This design was run with modified .lib files in place of the original ASAP7 PDK's. Gate delays, capacitances and power were changed (see the excerpt below), so these are not the results of the original ASAP7. The PDK's .lef, .gds and wire RC files are unchanged.

### config.mk
export PLATFORM = asap7
export DESIGN_NAME = mux_nto1_pipe
export DESIGN_NICKNAME = d
export VERILOG_FILES = /design/src/rtl/mux_nto1_pipe.sv
export SDC_FILE = /design/constraint.sdc
export NUM_CORES = 1
export LEC_CHECK = 0
export ABC_AREA = 1
export BUFFER_PORTS_ARGS = -buffer_cell BUFx2_ASAP7_75t_R
export CORE_MARGIN = 1
export CORE_UTILIZATION = 47
export CORNER = TC
export DETAILED_ROUTE_END_ITERATION = 6
export HOLD_SLACK_MARGIN = 2.0
export PLACE_DENSITY = 0.85
export RECOVER_POWER = 50
export SLEW_MARGIN = 15
export SYNTH_ARGS = -nofsm -noshare
export SYNTH_HDL_FRONTEND = slang
export SYNTH_SLANG_ARGS = --single-unit
export TC_NLDM_LIB_FILES = /design/modified/asap7sc7p5t_AO_RVT_TT_nldm_211120.lib /design/modified/asap7sc7p5t_INVBUF_RVT_TT_nldm_220122.lib /design/modified/asap7sc7p5t_OA_RVT_TT_nldm_211120.lib /design/modified/asap7sc7p5t_SIMPLE_RVT_TT_nldm_211120.lib /design/modified/asap7sc7p5t_SEQ_RVT_TT_nldm_220123.lib
### constraint.sdc
# times in ps, capacitances in fF
create_clock -name Clk -period 175 [get_ports Clk]
set_input_delay 8.75 -clock Clk [delete_from_list [all_inputs] [get_ports Clk]]
set_output_delay 8.75 -clock Clk [all_outputs]
set_load 5 [all_outputs]
### src/rtl/mux_nto1_pipe.sv
// N-input word mux with one registered output stage, valid/ready on every port,
// external-select or round-robin selection. Define MUX_NTO1_XFER_CNT_EN to add the xfer_cnt output.
module mux_nto1_pipe #(
  parameter int WIDTH    = 32,
  parameter int NUM_IN   = 4,
  parameter int SEL_W    = 2,
  parameter int ARB_MODE = 0
) (
  input  logic                    Clk,
  input  logic                    Rst,
  input  logic [NUM_IN*WIDTH-1:0] in_data,
  input  logic [NUM_IN-1:0]       in_valid,
  output logic [NUM_IN-1:0]       in_ready,
  input  logic [SEL_W-1:0]        sel,
  output logic [WIDTH-1:0]        out_data,
  output logic                    out_valid,
  input  logic                    out_ready,
  output logic [SEL_W-1:0]        out_src
`ifdef MUX_NTO1_XFER_CNT_EN
  ,
  output logic [15:0]             xfer_cnt
`endif
);

  localparam int NUM_SLOTS = 2**SEL_W;

  // Inputs padded out to the full index range so any SEL_W-bit index is safe to use.
  logic [WIDTH-1:0]     word_arr [NUM_SLOTS];
  logic [NUM_SLOTS-1:0] valid_ext;

  genvar gi;
  generate
    for (gi = 0; gi < NUM_SLOTS; gi++) begin : g_slot
      if (gi < NUM_IN) begin : g_live
        assign word_arr[gi]  = in_data[gi*WIDTH +: WIDTH];
        assign valid_ext[gi] = in_valid[gi];
      end else begin : g_pad
        assign word_arr[gi]  = '0;
        assign valid_ext[gi] = 1'b0;
      end
    end
  endgenerate

  logic             out_valid_q, out_valid_d;
  logic [WIDTH-1:0] out_data_q,  out_data_d;
  logic [SEL_W-1:0] out_src_q,   out_src_d;
  logic [SEL_W-1:0] ptr_q,       ptr_d;

  logic             space;
  logic             sel_in_range;
  logic             rr_found;
  logic [SEL_W-1:0] rr_idx;
  int               probe;
  logic             choose_ok;
  logic [SEL_W-1:0] choose_idx;
  logic             xfer;

  assign space        = !out_valid_q || out_ready;
  assign sel_in_range = {1'b0, sel} < (SEL_W+1)'(NUM_IN);

  // Round-robin: first valid channel strictly after the last granted one.
  always_comb begin
    rr_found = 1'b0;
    rr_idx   = '0;
    probe    = 0;
    for (int k = 1; k <= NUM_IN; k++) begin
      probe = (int'(ptr_q) + k) % NUM_IN;
      if (!rr_found && valid_ext[SEL_W'(probe)]) begin
        rr_found = 1'b1;
        rr_idx   = SEL_W'(probe);
      end
    end
  end

  assign choose_ok  = (ARB_MODE == 1) ? rr_found : sel_in_range;
  assign choose_idx = (ARB_MODE == 1) ? rr_idx   : sel;
  assign xfer       = choose_ok && valid_ext[choose_idx] && space;

  generate
    for (gi = 0; gi < NUM_IN; gi++) begin : g_ready
      assign in_ready[gi] = space && choose_ok && (choose_idx == SEL_W'(gi));
    end
  endgenerate

  always_comb begin
    out_valid_d = out_valid_q;
    out_data_d  = out_data_q;
    out_src_d   = out_src_q;
    ptr_d       = ptr_q;
    if (xfer) begin
      out_valid_d = 1'b1;
      out_data_d  = word_arr[choose_idx];
      out_src_d   = choose_idx;
      if (ARB_MODE == 1) begin
        ptr_d = choose_idx;
      end
    end else if (out_valid_q && out_ready) begin
      out_valid_d = 1'b0;
    end
  end

  always_ff @(posedge Clk or negedge Rst) begin
    if (!Rst) begin
      out_valid_q <= 1'b0;
      out_data_q  <= '0;
      out_src_q   <= '0;
      ptr_q       <= SEL_W'(NUM_IN - 1);
    end else begin
      out_valid_q <= out_valid_d;
      out_data_q  <= out_data_d;
      out_src_q   <= out_src_d;
      ptr_q       <= ptr_d;
    end
  end

  assign out_valid = out_valid_q;
  assign out_data  = out_data_q;
  assign out_src   = out_src_q;

`ifdef MUX_NTO1_XFER_CNT_EN
  logic [15:0] cnt_q, cnt_d;

  always_comb begin
    cnt_d = cnt_q;
    if (xfer) begin
      cnt_d = cnt_q + 16'd1;
    end
  end

  always_ff @(posedge Clk or negedge Rst) begin
    if (!Rst) begin
      cnt_q <= '0;
    end else begin
      cnt_q <= cnt_d;
    end
  end

  assign xfer_cnt = cnt_q;
`endif

endmodule

### asap7_excerpts/config.mk
# Excerpt of asap7/config.mk
# The design's config.mk overrides what is set with ?=.
export DONT_USE_CELLS          = *x1p*_ASAP7* *xp*_ASAP7*
export DONT_USE_CELLS          += SDF* ICG*
export IO_PLACER_H             ?= M4
export IO_PLACER_V             ?= M5
export MIN_ROUTING_LAYER       ?= M2
export MIN_CLK_ROUTING_LAYER   ?= M4
export MAX_ROUTING_LAYER       ?= M7
### asap7_excerpts/tech.lef
# Excerpt of asap7/lef/asap7_tech_1x_201209.lef
LAYER M2
  TYPE ROUTING ;
  DIRECTION HORIZONTAL ;
  WIDTH 0.018 ;
  PITCH 0.045 0.036 ;
END M2
LAYER M3
  TYPE ROUTING ;
  DIRECTION VERTICAL ;
  PITCH 0.036 ;
  WIDTH 0.018 ;
END M3
LAYER M4
  TYPE ROUTING ;
  DIRECTION HORIZONTAL ;
  PITCH 0.048 ;
  WIDTH 0.024 ;
END M4
LAYER M5
  TYPE ROUTING ;
  DIRECTION VERTICAL ;
  PITCH 0.048 ;
  WIDTH 0.024 ;
END M5
LAYER M6
  TYPE ROUTING ;
  DIRECTION HORIZONTAL ;
  PITCH 0.064 ;
  WIDTH 0.032 ;
END M6
LAYER M7
  TYPE ROUTING ;
  DIRECTION VERTICAL ;
  PITCH 0.064 ;
  WIDTH 0.032 ;
  TYPE ROUTING ;
  DIRECTION VERTICAL ;
END M7
# Excerpt of asap7/lef/asap7sc7p5t_28_R_1x_220121a.lef
SITE asap7sc7p5t
  CLASS CORE ;
  SIZE 0.054 BY 0.270 ;
END asap7sc7p5t
### asap7_excerpts/setRC.tcl
# Excerpt of asap7/setRC.tcl
# Resistance in kohm and capacitance in fF, per um of wire. Final timing uses extracted values instead.
set_layer_rc -layer M2 -resistance 4.62311E-02 -capacitance 1.84542E-01
set_layer_rc -layer M3 -resistance 3.63251E-02 -capacitance 1.53955E-01
set_layer_rc -layer M4 -resistance 2.03083E-02 -capacitance 1.89434E-01
set_layer_rc -layer M5 -resistance 1.93005E-02 -capacitance 1.71593E-01
set_layer_rc -layer M6 -resistance 1.18619E-02 -capacitance 1.76146E-01
set_layer_rc -layer M7 -resistance 1.25311E-02 -capacitance 1.47030E-01
set_wire_rc -signal -resistance 3.23151E-02 -capacitance 1.73323E-01
set_wire_rc -clock -resistance 5.13971E-02 -capacitance 1.44549E-01
### asap7_excerpts/modified/cells.lib
/* modified .lib: these are not the original PDK's values */
/* An excerpt, not the whole library; the values are the modified ones that the flow read. It holds,
   for a selection of cell families, the type with the most instances after synthesis of run 1. It
   also covers part of the worst setup path after synthesis of run 1. Delay tables are given for
   some arcs of that path, cut to the rows and columns near its slews and loads. Where several
   tables fit an arc's edges, the slowest sets its delay; tables that set no delay on this path are
   left out. Further tables are examples, with their first few index points only. All files have the
   units and conditions of the first. Everything else is left out. */
/* /design/modified/asap7sc7p5t_AO_RVT_TT_nldm_211120.lib (modified) */
library (asap7sc7p5t_AO_RVT_TT_nldm_211120) {
  delay_model : table_lookup;
  capacitive_load_unit (1,ff);
  leakage_power_unit : "1pW";
  time_unit : "1ps";
  voltage_unit : "1V";
  nom_voltage : 0.7;
  lu_table_template (delay_template_7x7_x1) {
    variable_1 : input_net_transition;
    variable_2 : total_output_net_capacitance;
  }
  power_lut_template (power_template_7x7_x1) {
    variable_1 : input_transition_time;
    variable_2 : total_output_net_capacitance;
  }
  cell (AOI21x1_ASAP7_75t_R) {
    area : 0.11664;
    leakage_power () {
      value : 88.8713;
    }
    pin (Y) {
      direction : output;
      function : "(!A1 * !B) + (!A2 * !B)";
      timing () {
        related_pin : "A1";
        timing_sense : negative_unate;
        timing_type : combinational;
        cell_fall (delay_template_7x7_x1) {
          index_1 ("20, 40, 80");
          index_2 ("0.72, 1.44");
          values ( \
            "7.50697, 9.07454", \
            "9.71334, 11.8231", \
            "12.5576, 15.4004" \
          );
        }
      }
      timing () {
        related_pin : "B";
        timing_sense : negative_unate;
        timing_type : combinational;
        when : "(A1 * !A2)";
        cell_rise (delay_template_7x7_x1) {
          index_1 ("5, 10");
          index_2 ("0.36, 0.72");
          values ( \
            "5.36921, 6.26842", \
            "6.28587, 7.17" \
          );
        }
      }
      internal_power () {
        related_pin : "B";
        when : "(!A1 * !A2)";
        rise_power (power_template_7x7_x1) {
          index_1 ("5, 10, 20");
          index_2 ("0.36, 0.72");
          values ( \
            "0.225755, 0.229268", \
            "0.220642, 0.225011", \
            "0.220409, 0.220354" \
          );
        }
      }
    }
    pin (A1) {
      direction : input;
      capacitance : 0.85664;
    }
    pin (A2) {
      direction : input;
      capacitance : 0.741733;
    }
    pin (B) {
      direction : input;
      capacitance : 0.873465;
    }
  }
}
/* /design/modified/asap7sc7p5t_INVBUF_RVT_TT_nldm_220122.lib (modified) */
library (asap7sc7p5t_INVBUF_RVT_TT_nldm_211120) {
  lu_table_template (delay_template_7x7_x1) {
    variable_1 : input_net_transition;
    variable_2 : total_output_net_capacitance;
  }
  cell (BUFx2_ASAP7_75t_R) {
    area : 0.0729;
    leakage_power () {
      value : 102.319;
    }
    pin (Y) {
      direction : output;
      function : "A";
      timing () {
        related_pin : "A";
        timing_sense : positive_unate;
        timing_type : combinational;
        cell_rise (delay_template_7x7_x1) {
          index_1 ("20, 40");
          index_2 ("5.76, 11.52");
          values ( \
            "23.9667, 32.7103", \
            "28.2134, 36.9944" \
          );
        }
      }
    }
    pin (A) {
      direction : input;
      capacitance : 0.534279;
    }
  }
  cell (INVx1_ASAP7_75t_R) {
    area : 0.04374;
    leakage_power () {
      value : 33.7648;
    }
    pin (Y) {
      direction : output;
      function : "!A";
    }
    pin (A) {
      direction : input;
      capacitance : 0.632327;
    }
  }
  cell (INVx2_ASAP7_75t_R) {
    area : 0.05832;
    pin (Y) {
      direction : output;
      function : "!A";
      timing () {
        related_pin : "A";
        timing_sense : negative_unate;
        timing_type : combinational;
        cell_rise (delay_template_7x7_x1) {
          index_1 ("20, 40");
          index_2 ("5.76, 11.52, 23.04");
          values ( \
            "12.4683, 19.2677, 32.8641", \
            "16.6867, 23.7601, 37.3076" \
          );
        }
      }
    }
    pin (A) {
      direction : input;
      capacitance : 1.21667;
    }
  }
}
/* /design/modified/asap7sc7p5t_SIMPLE_RVT_TT_nldm_211120.lib (modified) */
library (asap7sc7p5t_SIMPLE_RVT_TT_nldm_211120) {
  lu_table_template (delay_template_7x7_x1) {
    variable_1 : input_net_transition;
    variable_2 : total_output_net_capacitance;
  }
  power_lut_template (power_template_7x7_x1) {
    variable_1 : input_transition_time;
    variable_2 : total_output_net_capacitance;
  }
  cell (AND2x2_ASAP7_75t_R) {
    area : 0.08748;
    leakage_power () {
      value : 107.846;
    }
    pin (Y) {
      direction : output;
      function : "(A * B)";
      timing () {
        related_pin : "A";
        timing_sense : positive_unate;
        timing_type : combinational;
        cell_rise (delay_template_7x7_x1) {
          index_1 ("5, 10");
          index_2 ("1.44, 2.88");
          values ( \
            "13.1465, 15.5707", \
            "13.9659, 16.3828" \
          );
        }
      }
      internal_power () {
        related_pin : "B";
        rise_power (power_template_7x7_x1) {
          index_1 ("5, 10");
          index_2 ("1.44, 2.88, 5.76");
          values ( \
            "0.117315, 0.122626, 0.128064", \
            "0.115049, 0.120302, 0.125865" \
          );
        }
      }
    }
    pin (A) {
      direction : input;
      capacitance : 0.45916;
    }
    pin (B) {
      direction : input;
      capacitance : 0.500006;
    }
  }
  cell (NAND2x1_ASAP7_75t_R) {
    area : 0.08748;
    leakage_power () {
      value : 129.554;
    }
    pin (Y) {
      direction : output;
      function : "(!A) + (!B)";
      timing () {
        related_pin : "A";
        timing_sense : negative_unate;
        timing_type : combinational;
        cell_rise (delay_template_7x7_x1) {
          index_1 ("5, 10");
          index_2 ("0.72, 1.44, 2.88");
          values ( \
            "8.09414, 10.4062, 14.9158", \
            "9.43215, 11.8201, 16.3146" \
          );
        }
      }
    }
    pin (A) {
      direction : input;
      capacitance : 0.950576;
    }
    pin (B) {
      direction : input;
      capacitance : 0.950718;
    }
  }
  cell (NOR2x1_ASAP7_75t_R) {
    area : 0.08748;
    pin (Y) {
      direction : output;
      function : "(!A * !B)";
      timing () {
        related_pin : "A";
        timing_sense : negative_unate;
        timing_type : combinational;
        cell_fall (delay_template_7x7_x1) {
          index_1 ("20, 40, 80");
          index_2 ("2.88, 5.76, 11.52");
          values ( \
            "21.2972, 30.6636, 49.3392", \
            "28.065, 37.7846, 56.781", \
            "37.7984, 50.833, 71.2877" \
          );
        }
      }
    }
    pin (A) {
      direction : input;
      capacitance : 0.821115;
    }
    pin (B) {
      direction : input;
      capacitance : 0.834088;
    }
  }
  cell (NOR2x2_ASAP7_75t_R) {
    area : 0.1458;
    leakage_power () {
      value : 134.583;
    }
    pin (Y) {
      direction : output;
      function : "(!A * !B)";
    }
    pin (A) {
      direction : input;
      capacitance : 1.58325;
    }
    pin (B) {
      direction : input;
      capacitance : 1.68168;
    }
  }
  cell (TIEHIx1_ASAP7_75t_R) {
    area : 0.04374;
    leakage_power () {
      value : 0.964516;
    }
    pin (H) {
      direction : output;
      function : "1";
    }
  }
}
/* /design/modified/asap7sc7p5t_SEQ_RVT_TT_nldm_220123.lib (modified) */
library (asap7sc7p5t_SEQ_RVT_TT_nldm_220123) {
  lu_table_template (delay_template_7x7) {
    variable_1 : input_net_transition;
    variable_2 : total_output_net_capacitance;
  }
  power_lut_template (passive_power_template_7x1) {
    variable_1 : input_transition_time;
  }
  cell (DFFASRHQNx1_ASAP7_75t_R) {
    area : 0.37908;
    leakage_power () {
      value : 222.187;
    }
    pin (QN) {
      direction : output;
      function : "IQN";
      timing () {
        related_pin : "CLK";
        timing_sense : non_unate;
        timing_type : rising_edge;
        cell_rise (delay_template_7x7) {
          index_1 ("5, 10, 20");
          index_2 ("0.72, 1.44");
          values ( \
            "52.8246, 58.1668", \
            "54.601, 59.9415", \
            "58.0571, 63.4153" \
          );
        }
      }
    }
    pin (CLK) {
      direction : input;
      capacitance : 0.435125;
      internal_power () {
        when : "(!D * !RESETN * !SETN * !QN)";
        rise_power (passive_power_template_7x1) {
          index_1 ("5, 10");
          values ( \
            "0.20026, 0.198081" \
          );
        }
      }
    }
    pin (D) {
      direction : input;
      capacitance : 0.527978;
    }
    pin (RESETN) {
      direction : input;
      capacitance : 0.695403;
    }
    pin (SETN) {
      direction : input;
      capacitance : 1.01468;
    }
    ff (IQN,IQNN) {
      clear : "!SETN";
      clocked_on : "CLK";
      next_state : "!D";
      preset : "!RESETN";
    }
  }
}
(results with the modified .lib)
Use of the excerpt's cells after synthesis of run 1
Cells by type: AOI21x1 (count 100, area 11.664 µm²); INVx1 (count 38, area 1.662 µm²); DFFASRHQNx1 (count 35, area 13.268 µm²); AND2x2 (count 35, area 3.062 µm²); BUFx2 (count 18, area 1.312 µm²); NAND2x1 (count 3, area 0.262 µm²); INVx2 (count 2, area 0.117 µm²); NOR2x2 (count 1, area 0.146 µm²); NOR2x1 (count 1, area 0.087 µm²); TIEHIx1 (count 1, area 0.044 µm²); other types (11) (count 82, area 9.637 µm²); all cells (count 316, area 41.261 µm²).

Slew, load and delay along the worst setup path after synthesis of run 1
Ideal clock, no wire load.

Kind: flip-flop to flip-flop. Launch clock arrival: 0.0 ps.

Arc by arc: DFFASRHQNx1 (timing arc CLK to QN, edges rise to rise, input slew 0.0 ps, load 1.42 fF, arc delay 56.3 ps); NOR2x1 (timing arc A to Y, edges rise to fall, input slew 26.9 ps, load 3.14 fF, arc delay 24.5 ps); INVx2 (timing arc A to Y, edges fall to rise, input slew 29.3 ps, load 6.63 fF, arc delay 15.5 ps); BUFx2 (timing arc A to Y, edges rise to rise, input slew 20.5 ps, load 8.46 fF, arc delay 28.2 ps); AOI21x1 (timing arc A1 to Y, edges rise to fall, input slew 30.9 ps, load 0.87 fF, arc delay 9.1 ps); AOI21x1 (timing arc B to Y, edges fall to rise, input slew 9.9 ps, load 0.53 fF, arc delay 6.7 ps).

Data arrival time: 140.2 ps. Data required time: 155.8 ps. Path slack: 15.6 ps.

(results with the modified .lib)
==> results.yml, run 1 <==
detailed_routing:
  drc: 0
  vias: 4716
  dr.pass1.iters: 3
  drtIter0Drc: 94
  wire_per_inst_microns: 1.923
  viasPerCell: 6.238
  ant_nets: 0
  totalWireLength_microns: 1454
cells_and_area:
  antenna_cells: 0
  final_area_sq_um: 69.05
  nNetsFinal: 824
  finalNonFillerCells: 756
  drive_above_1_share: 0.5930
  area_growth_pct: 67.35
  final_common_cell: "BUFx2"
  layout_common_cells: "BUFx2 (347), AOI21x1 (100), INVx1 (38)"
timing:
  fin_setup_tns_ps: -29.23
  drv_slew: 0
  rsz0062_at_grt: "true"
  finClkSkew_ps: 4.087
  hold_viol_final: 0
  finalSetupViolCount: 4
  finalCriticalPeriod_ps: 184.8
  hold_slack_ps: 5.653
  max_freq_ghz: 5.410
  period_share: 1.056
  relSlewSlack: 0.6205
  fin_ws_ps: -9.843
  worst_pin_slew_ps: 121.4
critical_path:
  cp.arrival_ps: 176
  path_max_fanout: 6
  start_kind: "flop"
  end_kind: "output pin"
  worstSetupPathType: "flop to output pin"
  crit_required_ps: 166
pwr:
  powerDensity_mw_per_mm2: 12280
  p_leak_uw: 0.03770
  ir_worst_vdd_mv: 4.155
logic_synthesis:
  yosys_warnings: 1
  synth.yosys.seq_area_share: 0.3216
  yosys.area.top_type: "DFFASRHQNx1"
  syn_avg_cell_area_sq_um: 0.1306
  synth-seq-cells: 35
  netlist_top_cells_area: "DFFASRHQNx1 (32%), AOI21x1 (28%), AO22x1 (10%)"
  synth_cell_type_count: 21
  synth_cells: 316
  netlist.area_leader.share: 0.3216
  syn-cell-area_sq_um: 41.26
clocking:
  cts_root_buf: "BUFx2"
  htreeDepth: 2
  worstSkewPairLatency_ps: 39
  cts_buffers: 5
  cts_tree: "done"
  clock_sinks: 35
  clk_path_buf_depth: 2
  cts.clk_slew.worst_paths_ps: 25
placement:
  dp_cells: 575
  place_hpwl_microns: 859.4
  dpl_cell_area_sq_um: 55.59
  pre_cts_slack_ps: 18.58
  gp_congestion: 0.5366
  port-buffer-count: 175
global_route:
  gr-total-overflow: 0
  grt_max_degree: 36
  first_global_vias: 4646
  gr-usage-all-layers: 0.1281
  grt_pass1_wl_microns: 2082
run_status:
  violations: "setup timing"
  outcome: "finished, violations left"
floorplan:
  core_sq_um: 85.76
  die_y_microns: 11.37
  start_util: 0.4811
  fp-row-count: 34
  die_w_microns: 11.37
  io_pins: 176
  die-area_sq_um: 129.3
worst_hold_path:
  worst_hold_path_type: "input port to flop"
job:
  maxCapViolCount: 0
==> critical path, cell delays in order, from the launching register on <==
cell	delay [ps]
DFFASRHQNx1	72
NOR2x2	17
INVx2	11
AND3x1	18
BUFx3	18
==> kinds of logic after synthesis <==
| kind of cell | share of synthesized area |
|---|---|
| compound gates | 0.4633 |
| buf+inv | 0.1145 |
| simple gates | 0.09965 |
| flops | 0.3216 |
| other cells | 0.001060 |
==> path summary, 6_finish.rpt <==
check | cells past startpoint | startpoint | end | slack, ps
setup / recovery | 4 | out_valid | in_ready[2] | -10
hold / removal | 6 | in_data[116] | out_data[20] | 6
setup reg to reg | 6 | out_valid | out_data[31] | 0.7
hold reg to reg | 1 | out_src[1] | out_src[1] | 51
max in group asynchronous | 4 | Rst | out_data[27] | 130
min in group asynchronous | 4 | Rst | out_src[1] | 8
==> final cells by class <==
class | count | area (sq um)
tap | 68 | 1.983
multi-input combinational | 212 | 23.28
clock buffer | 7 | 0.5103
timing repair inverter | 1 | 0.08748
clock inverter | 1 | 0.05832
timing repair buffer | 355 | 26.33
sequential | 35 | 13.27
inverter | 42 | 1.997
fill | 352 | 16.71
tie | 35 | 1.531
==> report_power, final <==
group | leakage [uW] | internal (uW) | total, uW | switching [uW]
logic | 0.0323 | 183 | 505 | 322
registers | 0.00499 | 220 | 239 | 18.8
clock network | 0.000392 | 26.8 | 104 | 77.0
==> through the flow <==
step                      utilization  power (uW)
after floorplan                     -       563.1
after global placement         0.6482       662.8
after detailed placement       0.6482       670.6
after global routing           0.8052       881.4
final                          0.8052       847.9
after CTS                      0.7616       816.1
==> metal layers <==
metal	up-vias	part of all wire	track usage	wire length (microns)
M7	-	0	0	0
M2	2430	0.27	0.2201	393
M3	381	0.53	0.2878	773
M1	1789	-	-	-
M6	0	0	0	0
M4	116	0.12	0.06420	174
M5	0	0.078	0.05000	113
==> sequential cells by signal, summed over array words and instances, names as in the netlist <==
name       cells
out_valid      1
out_data      32
out_src        2
==> cell usage after synthesis <==
master / n
TIEHIx1: 1
AND2x2: 35
BUFx6f: 4
BUFx12f: 3
AO22x1: 32
NAND2x2: 2
AOI21x1: 100
DFFASRHQNx1: 35
INVx5: 1
BUFx2: 18
AO21x1: 32
NOR2x1: 1
NOR2x2: 1
AO21x2: 1
INVx3: 1
AOI211x1: 2
INVx1: 38
AND3x1: 3
BUFx3: 1
NAND2x1: 3
INVx2: 2
==> repair_timing <==
| item | 4_1_cts | 5_1_grt |
|---|---|---|
| hold buffers | 120 | 49 |
| setup endpoints to repair | 4 | 15 |
| gates resized for setup | 9 | 2 |
| setup buffers | 2 | 2 |
| gates cloned | 0 | 1 |
| hold endpoints to repair | 70 | 30 |
| pin swaps | 1 | 0 |
Power figures use the tool's default switching activity.
==> run 2: changes to the inputs <==
--- a/config.mk
+++ b/config.mk
@@ -14,6 +14,7 @@
 export HOLD_SLACK_MARGIN = 2.0
 export PLACE_DENSITY = 0.85
 export RECOVER_POWER = 50
+export SETUP_SLACK_MARGIN = 15.0
 export SLEW_MARGIN = 15
 export SYNTH_ARGS = -nofsm -noshare
 export SYNTH_HDL_FRONTEND = slang
(results with the modified .lib)
==> run 2 against run 1 <==
The run still ends with setup timing unresolved; clock skew fell by 0.32 ps; critical path depth did not move; via count rose by 0.72%; first-iteration DRC count fell by 19%.
==> results.yml, run 2 (synthesized netlist as in run 1, its figures left out) <==
cells_and_area:
  largest_reg_flops: 32
  final_common_cell: "BUFx2"
  nNetsFinal: 826
  area_growth_pct: 68.38
  antenna_cells: 0
  layout_common_cells: "BUFx2 (345), AOI21x1 (100), INVx1 (38)"
  final_area_sq_um: 69.47
  drive_above_1_share: 0.5942
detailed_routing:
  dr.pass1.iters: 4
  wire_per_inst_microns: 1.917
  totalWireLength_microns: 1453
  vias: 4750
  viasPerCell: 6.266
  drc: 0
  ant_nets: 0
  drtIter0Drc: 76
critical_path:
  cp.arrival_ps: 173
  end_kind: "output pin"
  start_kind: "flop"
  r2r_end: "out_src[1]"
  worstSetupPathType: "flop to output pin"
  critPathCapture: "in_ready[2]"
  timing.rr.start: "out_valid"
  rr_worst_depth: 5
  ff2ff_setup_slack_ps: -0.5
  path_max_fanout: 6
  startpoint: "out_valid"
  crit_required_ps: 166
clocking:
  htreeDepth: 2
  clock_sinks: 35
  cts.clk_slew.worst_paths_ps: 25
  cts_root_buf: "BUFx2"
  clk_path_buf_depth: 2
  cts_tree: "done"
  worstSkewPairLatency_ps: 39
  cts_buffers: 5
pwr:
  powerDensity_mw_per_mm2: 12180
  p_sw_uw: 417.2
  clockPowerShare: 0.122
  sequentialPowerShare: 0.282
  p_int_uw: 428.9
  p_leak_uw: 0.03824
  switching_share: 0.4930
  pwr-share-comb: 0.596
  ir_worst_vdd_mv: 4.277
run_status:
  outcome: "finished, violations left"
  violations: "setup timing"
global_route:
  grt_max_degree: 36
  grt_pass1_wl_microns: 2079
  first_global_vias: 4574
  gr-usage-all-layers: 0.1284
  gr-total-overflow: 0
timing:
  relSlewSlack: 0.6060
  worst_pin_slew_ps: 126.1
  drv_slew: 0
  rsz0062_at_grt: "true"
  finalCriticalPeriod_ps: 182.1
  finalSetupViolCount: 6
  fin_setup_tns_ps: -20.70
  finClkSkew_ps: 3.771
  fin_ws_ps: -7.101
  period_share: 1.041
  max_freq_ghz: 5.491
  hold_viol_final: 0
floorplan:
  die-area_sq_um: 129.3
  fp-row-count: 34
  die_y_microns: 11.37
  die_w_microns: 11.37
  start_util: 0.4811
  io_pins: 176
  core_sq_um: 85.76
placement:
  dpl_cell_area_sq_um: 55.59
  gp_congestion: 0.5366
  port-buffer-count: 175
  place_hpwl_microns: 859.4
worst_hold_path:
  worst_hold_path_type: "input port to flop"
  hp-start: "in_valid[1]"
job:
  maxCapViolCount: 0
run 2: cell count changes in the layout (fill, tap and decap cells not counted), sizes merged:
cell / previous run / this run
INV: 44 / 46
run 2: what timing repair did:
action                                  CTS  global route
pin swaps                                10             9
setup buffers                             4             1
resized for setup                        15             0
cloned                                    3             0
endpoints found under the setup margin   27            39
hold endpoints to repair                 70            35
hold buffers                            119            48
run 2: worst min-delay path by stage:
stage                               to  cells past startpoint
after floorplan            out_data[0]                      0
after global routing      out_data[23]                      6
after CTS                 out_data[29]                      4
final                       out_src[0]                      7
after global placement      out_src[1]                      1
after detailed placement    out_src[1]                      1
run 2: through the flow:
step	setup WS, ps	instances	util	hold slack [ps]	total power (uW)
after global placement	21.22	575	0.6482	24.85	662.8
final	-7.101	758	0.8101	5.600	846.1
after global routing	-14.04	758	0.8101	4.572	879.8
after floorplan	15.62	350	-	-13.05	563.1
after detailed placement	18.58	575	0.6482	25.74	670.6
after CTS	-4.770	709	0.7683	-14.95	819.1
run 2: critical path, cell delays in order (launching register included):
cell and delay, ps:
DFFASRHQNx1 71, NOR2x2 18, INVx2 10, AND3x1 17, BUFx3 17
run 2: power groups by stage:
stage          combinational, uW  sequential, uW  clock, uW
5_1_grt                      528             241        111
3_5_place_dp                 428             243          0
6_report                     504             239        103
3_3_place_gp                 421             242          0
2_1_floorplan                322             241          0
4_1_cts                      479             239        102
run 2: cell type report:
type / instances / area (sq um)
Fill cell: 351 / 16.29
Multi-Input combinational cell: 212 / 23.28
Inverter: 42 / 1.968
Tap cell: 68 / 1.983
Timing Repair Buffer: 355 / 26.59
Clock inverter: 1 / 0.05832
Timing Repair inverter: 3 / 0.2770
Tie cell: 35 / 1.531
Clock buffer: 7 / 0.5103
Sequential cell: 35 / 13.27
run 2: per-layer routing:
layer	routed length (microns)	share of wire	GRT usage	vias to the layer above
M2	394	0.27	0.2251	2417
M7	0	0	0	-
M6	0	0	0	0
M1	-	-	-	1793
M4	184	0.13	0.06068	120
M5	104	0.072	0.04305	2
M3	769	0.53	0.2925	418
==> run 3: changes to the inputs <==
--- a/config.mk
+++ b/config.mk
@@ -5,14 +5,12 @@
 export SDC_FILE = /design/constraint.sdc
 export NUM_CORES = 1
 export LEC_CHECK = 0
-export ABC_AREA = 1
 export BUFFER_PORTS_ARGS = -buffer_cell BUFx2_ASAP7_75t_R
-export CORE_MARGIN = 1
-export CORE_UTILIZATION = 47
+export CORE_UTILIZATION = 49
 export CORNER = TC
 export DETAILED_ROUTE_END_ITERATION = 6
 export HOLD_SLACK_MARGIN = 2.0
-export PLACE_DENSITY = 0.85
+export PLACE_DENSITY = 0.83
 export RECOVER_POWER = 50
 export SETUP_SLACK_MARGIN = 15.0
 export SLEW_MARGIN = 15
(results with the modified .lib)
==> run 3 against run 2 <==
Sequential cell count did not move; synthesized area up 12%; non-clock buffer count fell by 87; synthesized cell count rose by 22%; count of clock-buffer cells in the layout fell by 1; final area down 1.7%; via count fell by 0.86%; critical path type unchanged; the run still ends with setup timing unresolved; hold slack lost 3.9 ps; sequential share of layout area grew 0.34 points.
==> results.yml, run 3 <==
run_status:
  outcome: "finished, violations left"
  violations: "setup timing"
cells_and_area:
  drive_above_1_share: 0.5352
  antenna_cells: 0
  layout_common_cells: "BUFx2 (235), INVx1 (67), OAI21x1 (64)"
  area_growth_pct: 47.88
  finalNonFillerCells: 724
  seq_area_sq_um: 13.27
  fillCellCount: 462
  finish.utilization: 0.7473
  final_common_cell: "BUFx2"
  nNetsFinal: 792
  largest_reg_flops: 32
  multi_input_area_sq_um: 26.26
pwr:
  sequentialPowerShare: 0.289
  p_int_uw: 427.3
  p_leak_uw: 0.04083
  powerDensity_mw_per_mm2: 12330
  ir_worst_vdd_mv: 4.893
  clockPowerShare: 0.110
  switching_share: 0.4924
  p_sw_uw: 414.6
  pwr-share-comb: 0.602
timing:
  fin_ws_ps: -10.44
  max_freq_ghz: 5.393
  hold_viol_final: 0
  relSlewSlack: 0.6508
  finalSetupViolCount: 38
  rsz0062_at_grt: "true"
  worst_pin_slew_ps: 111.7
  period_share: 1.060
  finalCriticalPeriod_ps: 185.4
  finClkSkew_ps: 3.089
  drv_slew: 0
critical_path:
  worstSetupPathType: "flop to output pin"
  path_max_fanout: 4
  start_kind: "flop"
  rr_worst_depth: 6
  timing.rr.start: "out_valid"
  ff2ff_setup_slack_ps: -8
  end_kind: "output pin"
  r2r_end: "out_data[16]"
  cp.arrival_ps: 177
  crit_required_ps: 166
floorplan:
  die_y_microns: 11.71
  die_w_microns: 11.71
  fp-row-count: 35
  start_util: 0.5053
  core_sq_um: 91.34
  die-area_sq_um: 137.0
  io_pins: 176
worst_hold_path:
  hp-start: "in_data[14]"
  worst_hold_path_type: "input port to flop"
  whs_endpoint: "out_data[14]"
  hold_depth: 5
placement:
  gp_congestion: 0.5504
  pre_cts_slack_ps: 7.177
  dp_cells: 645
  port-buffer-count: 175
  place_hpwl_microns: 970.1
global_route:
  grt_pass1_wl_microns: 2153
  gr-total-overflow: 0
  grt_max_degree: 45
  first_global_vias: 4678
  gr-usage-all-layers: 0.1197
logic_synthesis:
  synth_comb_area_leader: "compound AO/OA/AOI/OAI gates"
  synth.top_cells.by_count: "INVx1 (68), OAI21x1 (64), DFFASRHQNx1 (35)"
  async_flop_share: 1.000
  netlist_top_cells_area: "DFFASRHQNx1 (29%), OAI21x1 (16%), AO221x1 (10%)"
  syn-cell-area_sq_um: 46.16
  yosys_warnings: 1
  synth_cells: 385
  synth-main-ff-cell: "DFFASRHQNx1"
  synth_compound_area_frac: 0.4270
  synthAdderAreaFrac: 0
  synth.yosys.seq_area_share: 0.2874
  syn_avg_cell_area_sq_um: 0.1199
  yosysMostFrequentCell: "INVx1"
  synth_cell_type_count: 21
  yosys.area.top_type: "DFFASRHQNx1"
  synth_xor_area_frac: 0
  netlist.area_leader.share: 0.2874
  yosys.area_share.simple: 0.1364
  synth-seq-cells: 35
clocking:
  cts_tree: "done"
  clock_sinks: 35
  cts_root_buf: "BUFx2"
  worstSkewPairLatency_ps: 37
  htreeDepth: 2
  cts_buffers: 5
  clk_path_buf_depth: 2
  cts.clk_slew.worst_paths_ps: 23
detailed_routing:
  wire_per_inst_microns: 1.876
  dr.pass1.iters: 4
  drc: 0
  vias: 4709
  ant_nets: 0
  viasPerCell: 6.504
  totalWireLength_microns: 1358
  drtIter0Drc: 175
job:
  maxCapViolCount: 0
-- run 3: area by class of cell --
class / instances / area share
Timing Repair Buffer: 268 / 0.3167
Inverter: 69 / 0.04549
Clock buffer: 6 / 0.006408
Multi-Input combinational cell: 241 / 0.3847
Sequential cell: 35 / 0.1944
Tie cell: 35 / 0.02243
Tap cell: 70 / 0.02990
-- run 3: routing by layer --
metal | up-vias | track usage | routed length [microns]
M1 | 1818 | - | -
M2 | 2353 | 0.2376 | 396
M3 | 418 | 0.2565 | 684
M4 | 120 | 0.04292 | 177
M5 | 0 | 0.04565 | 100
M6 | 0 | 0 | 0
M7 | - | 0 | 0
-- run 3: cell families (layout without fill, tap and decap cells) --
group                  Yosys count  count (layout)
AO/OA/AOI/OAI                  169             169
buffers and inverters          108             343
AND/OR/NAND/NOR                 72              72
flip-flops                      35              35
other                            1              35
-- run 3: timing repair --
action | 4_1_cts | 5_1_grt
setup endpoints to repair | 38 | 39
endpoints found under the hold margin | 68 | 8
pin swaps | 7 | 5
hold buffers | 47 | 10
cloned | 4 | 0
setup buffers | 11 | 1
gates resized for setup | 39 | 5
-- run 3: power groups by stage --
stage,Sequential [uW],Combinational [uW],Clock [uW]
after detailed placement,247,459,0
after floorplan,240,345,0
after global routing,246,529,100
after global placement,246,452,0
after CTS,243,497,91.7
final,243,506,92.4
-- run 3: stage by stage --
step                      setup TNS (ps)  hold WS (ps)  cell area [sq um]  total power (uW)
after floorplan                        0        -13.05              47.65             584.8
after CTS                         -147.9         2.210              67.29             832.0
after global placement                 0         17.73              60.73             698.1
final                             -245.0         1.665              68.26             842.0
after global routing              -340.8         2.009              68.26             875.6
after detailed placement               0         18.51              60.73             705.7
-- run 3: worst max path at each step --
stage          depth (start not counted)  slack, ps      endpoint  startpoint
3_3_place_gp                           4         13  out_data[15]   out_valid
6_report                               4        -10   in_ready[3]   out_valid
3_5_place_dp                           4          7  out_data[15]   out_valid
2_1_floorplan                          5          4    out_src[1]   out_valid
4_1_cts                                4        -12   in_ready[3]   out_valid
5_1_grt                                4        -15   in_ready[3]   out_valid
-- run 3: critical path, cell delays in order, from the launching register on --
cell         delay [ps]
DFFASRHQNx1          70
OA21x2               28
BUFx6f               15
AND2x4               12
BUFx6f               13
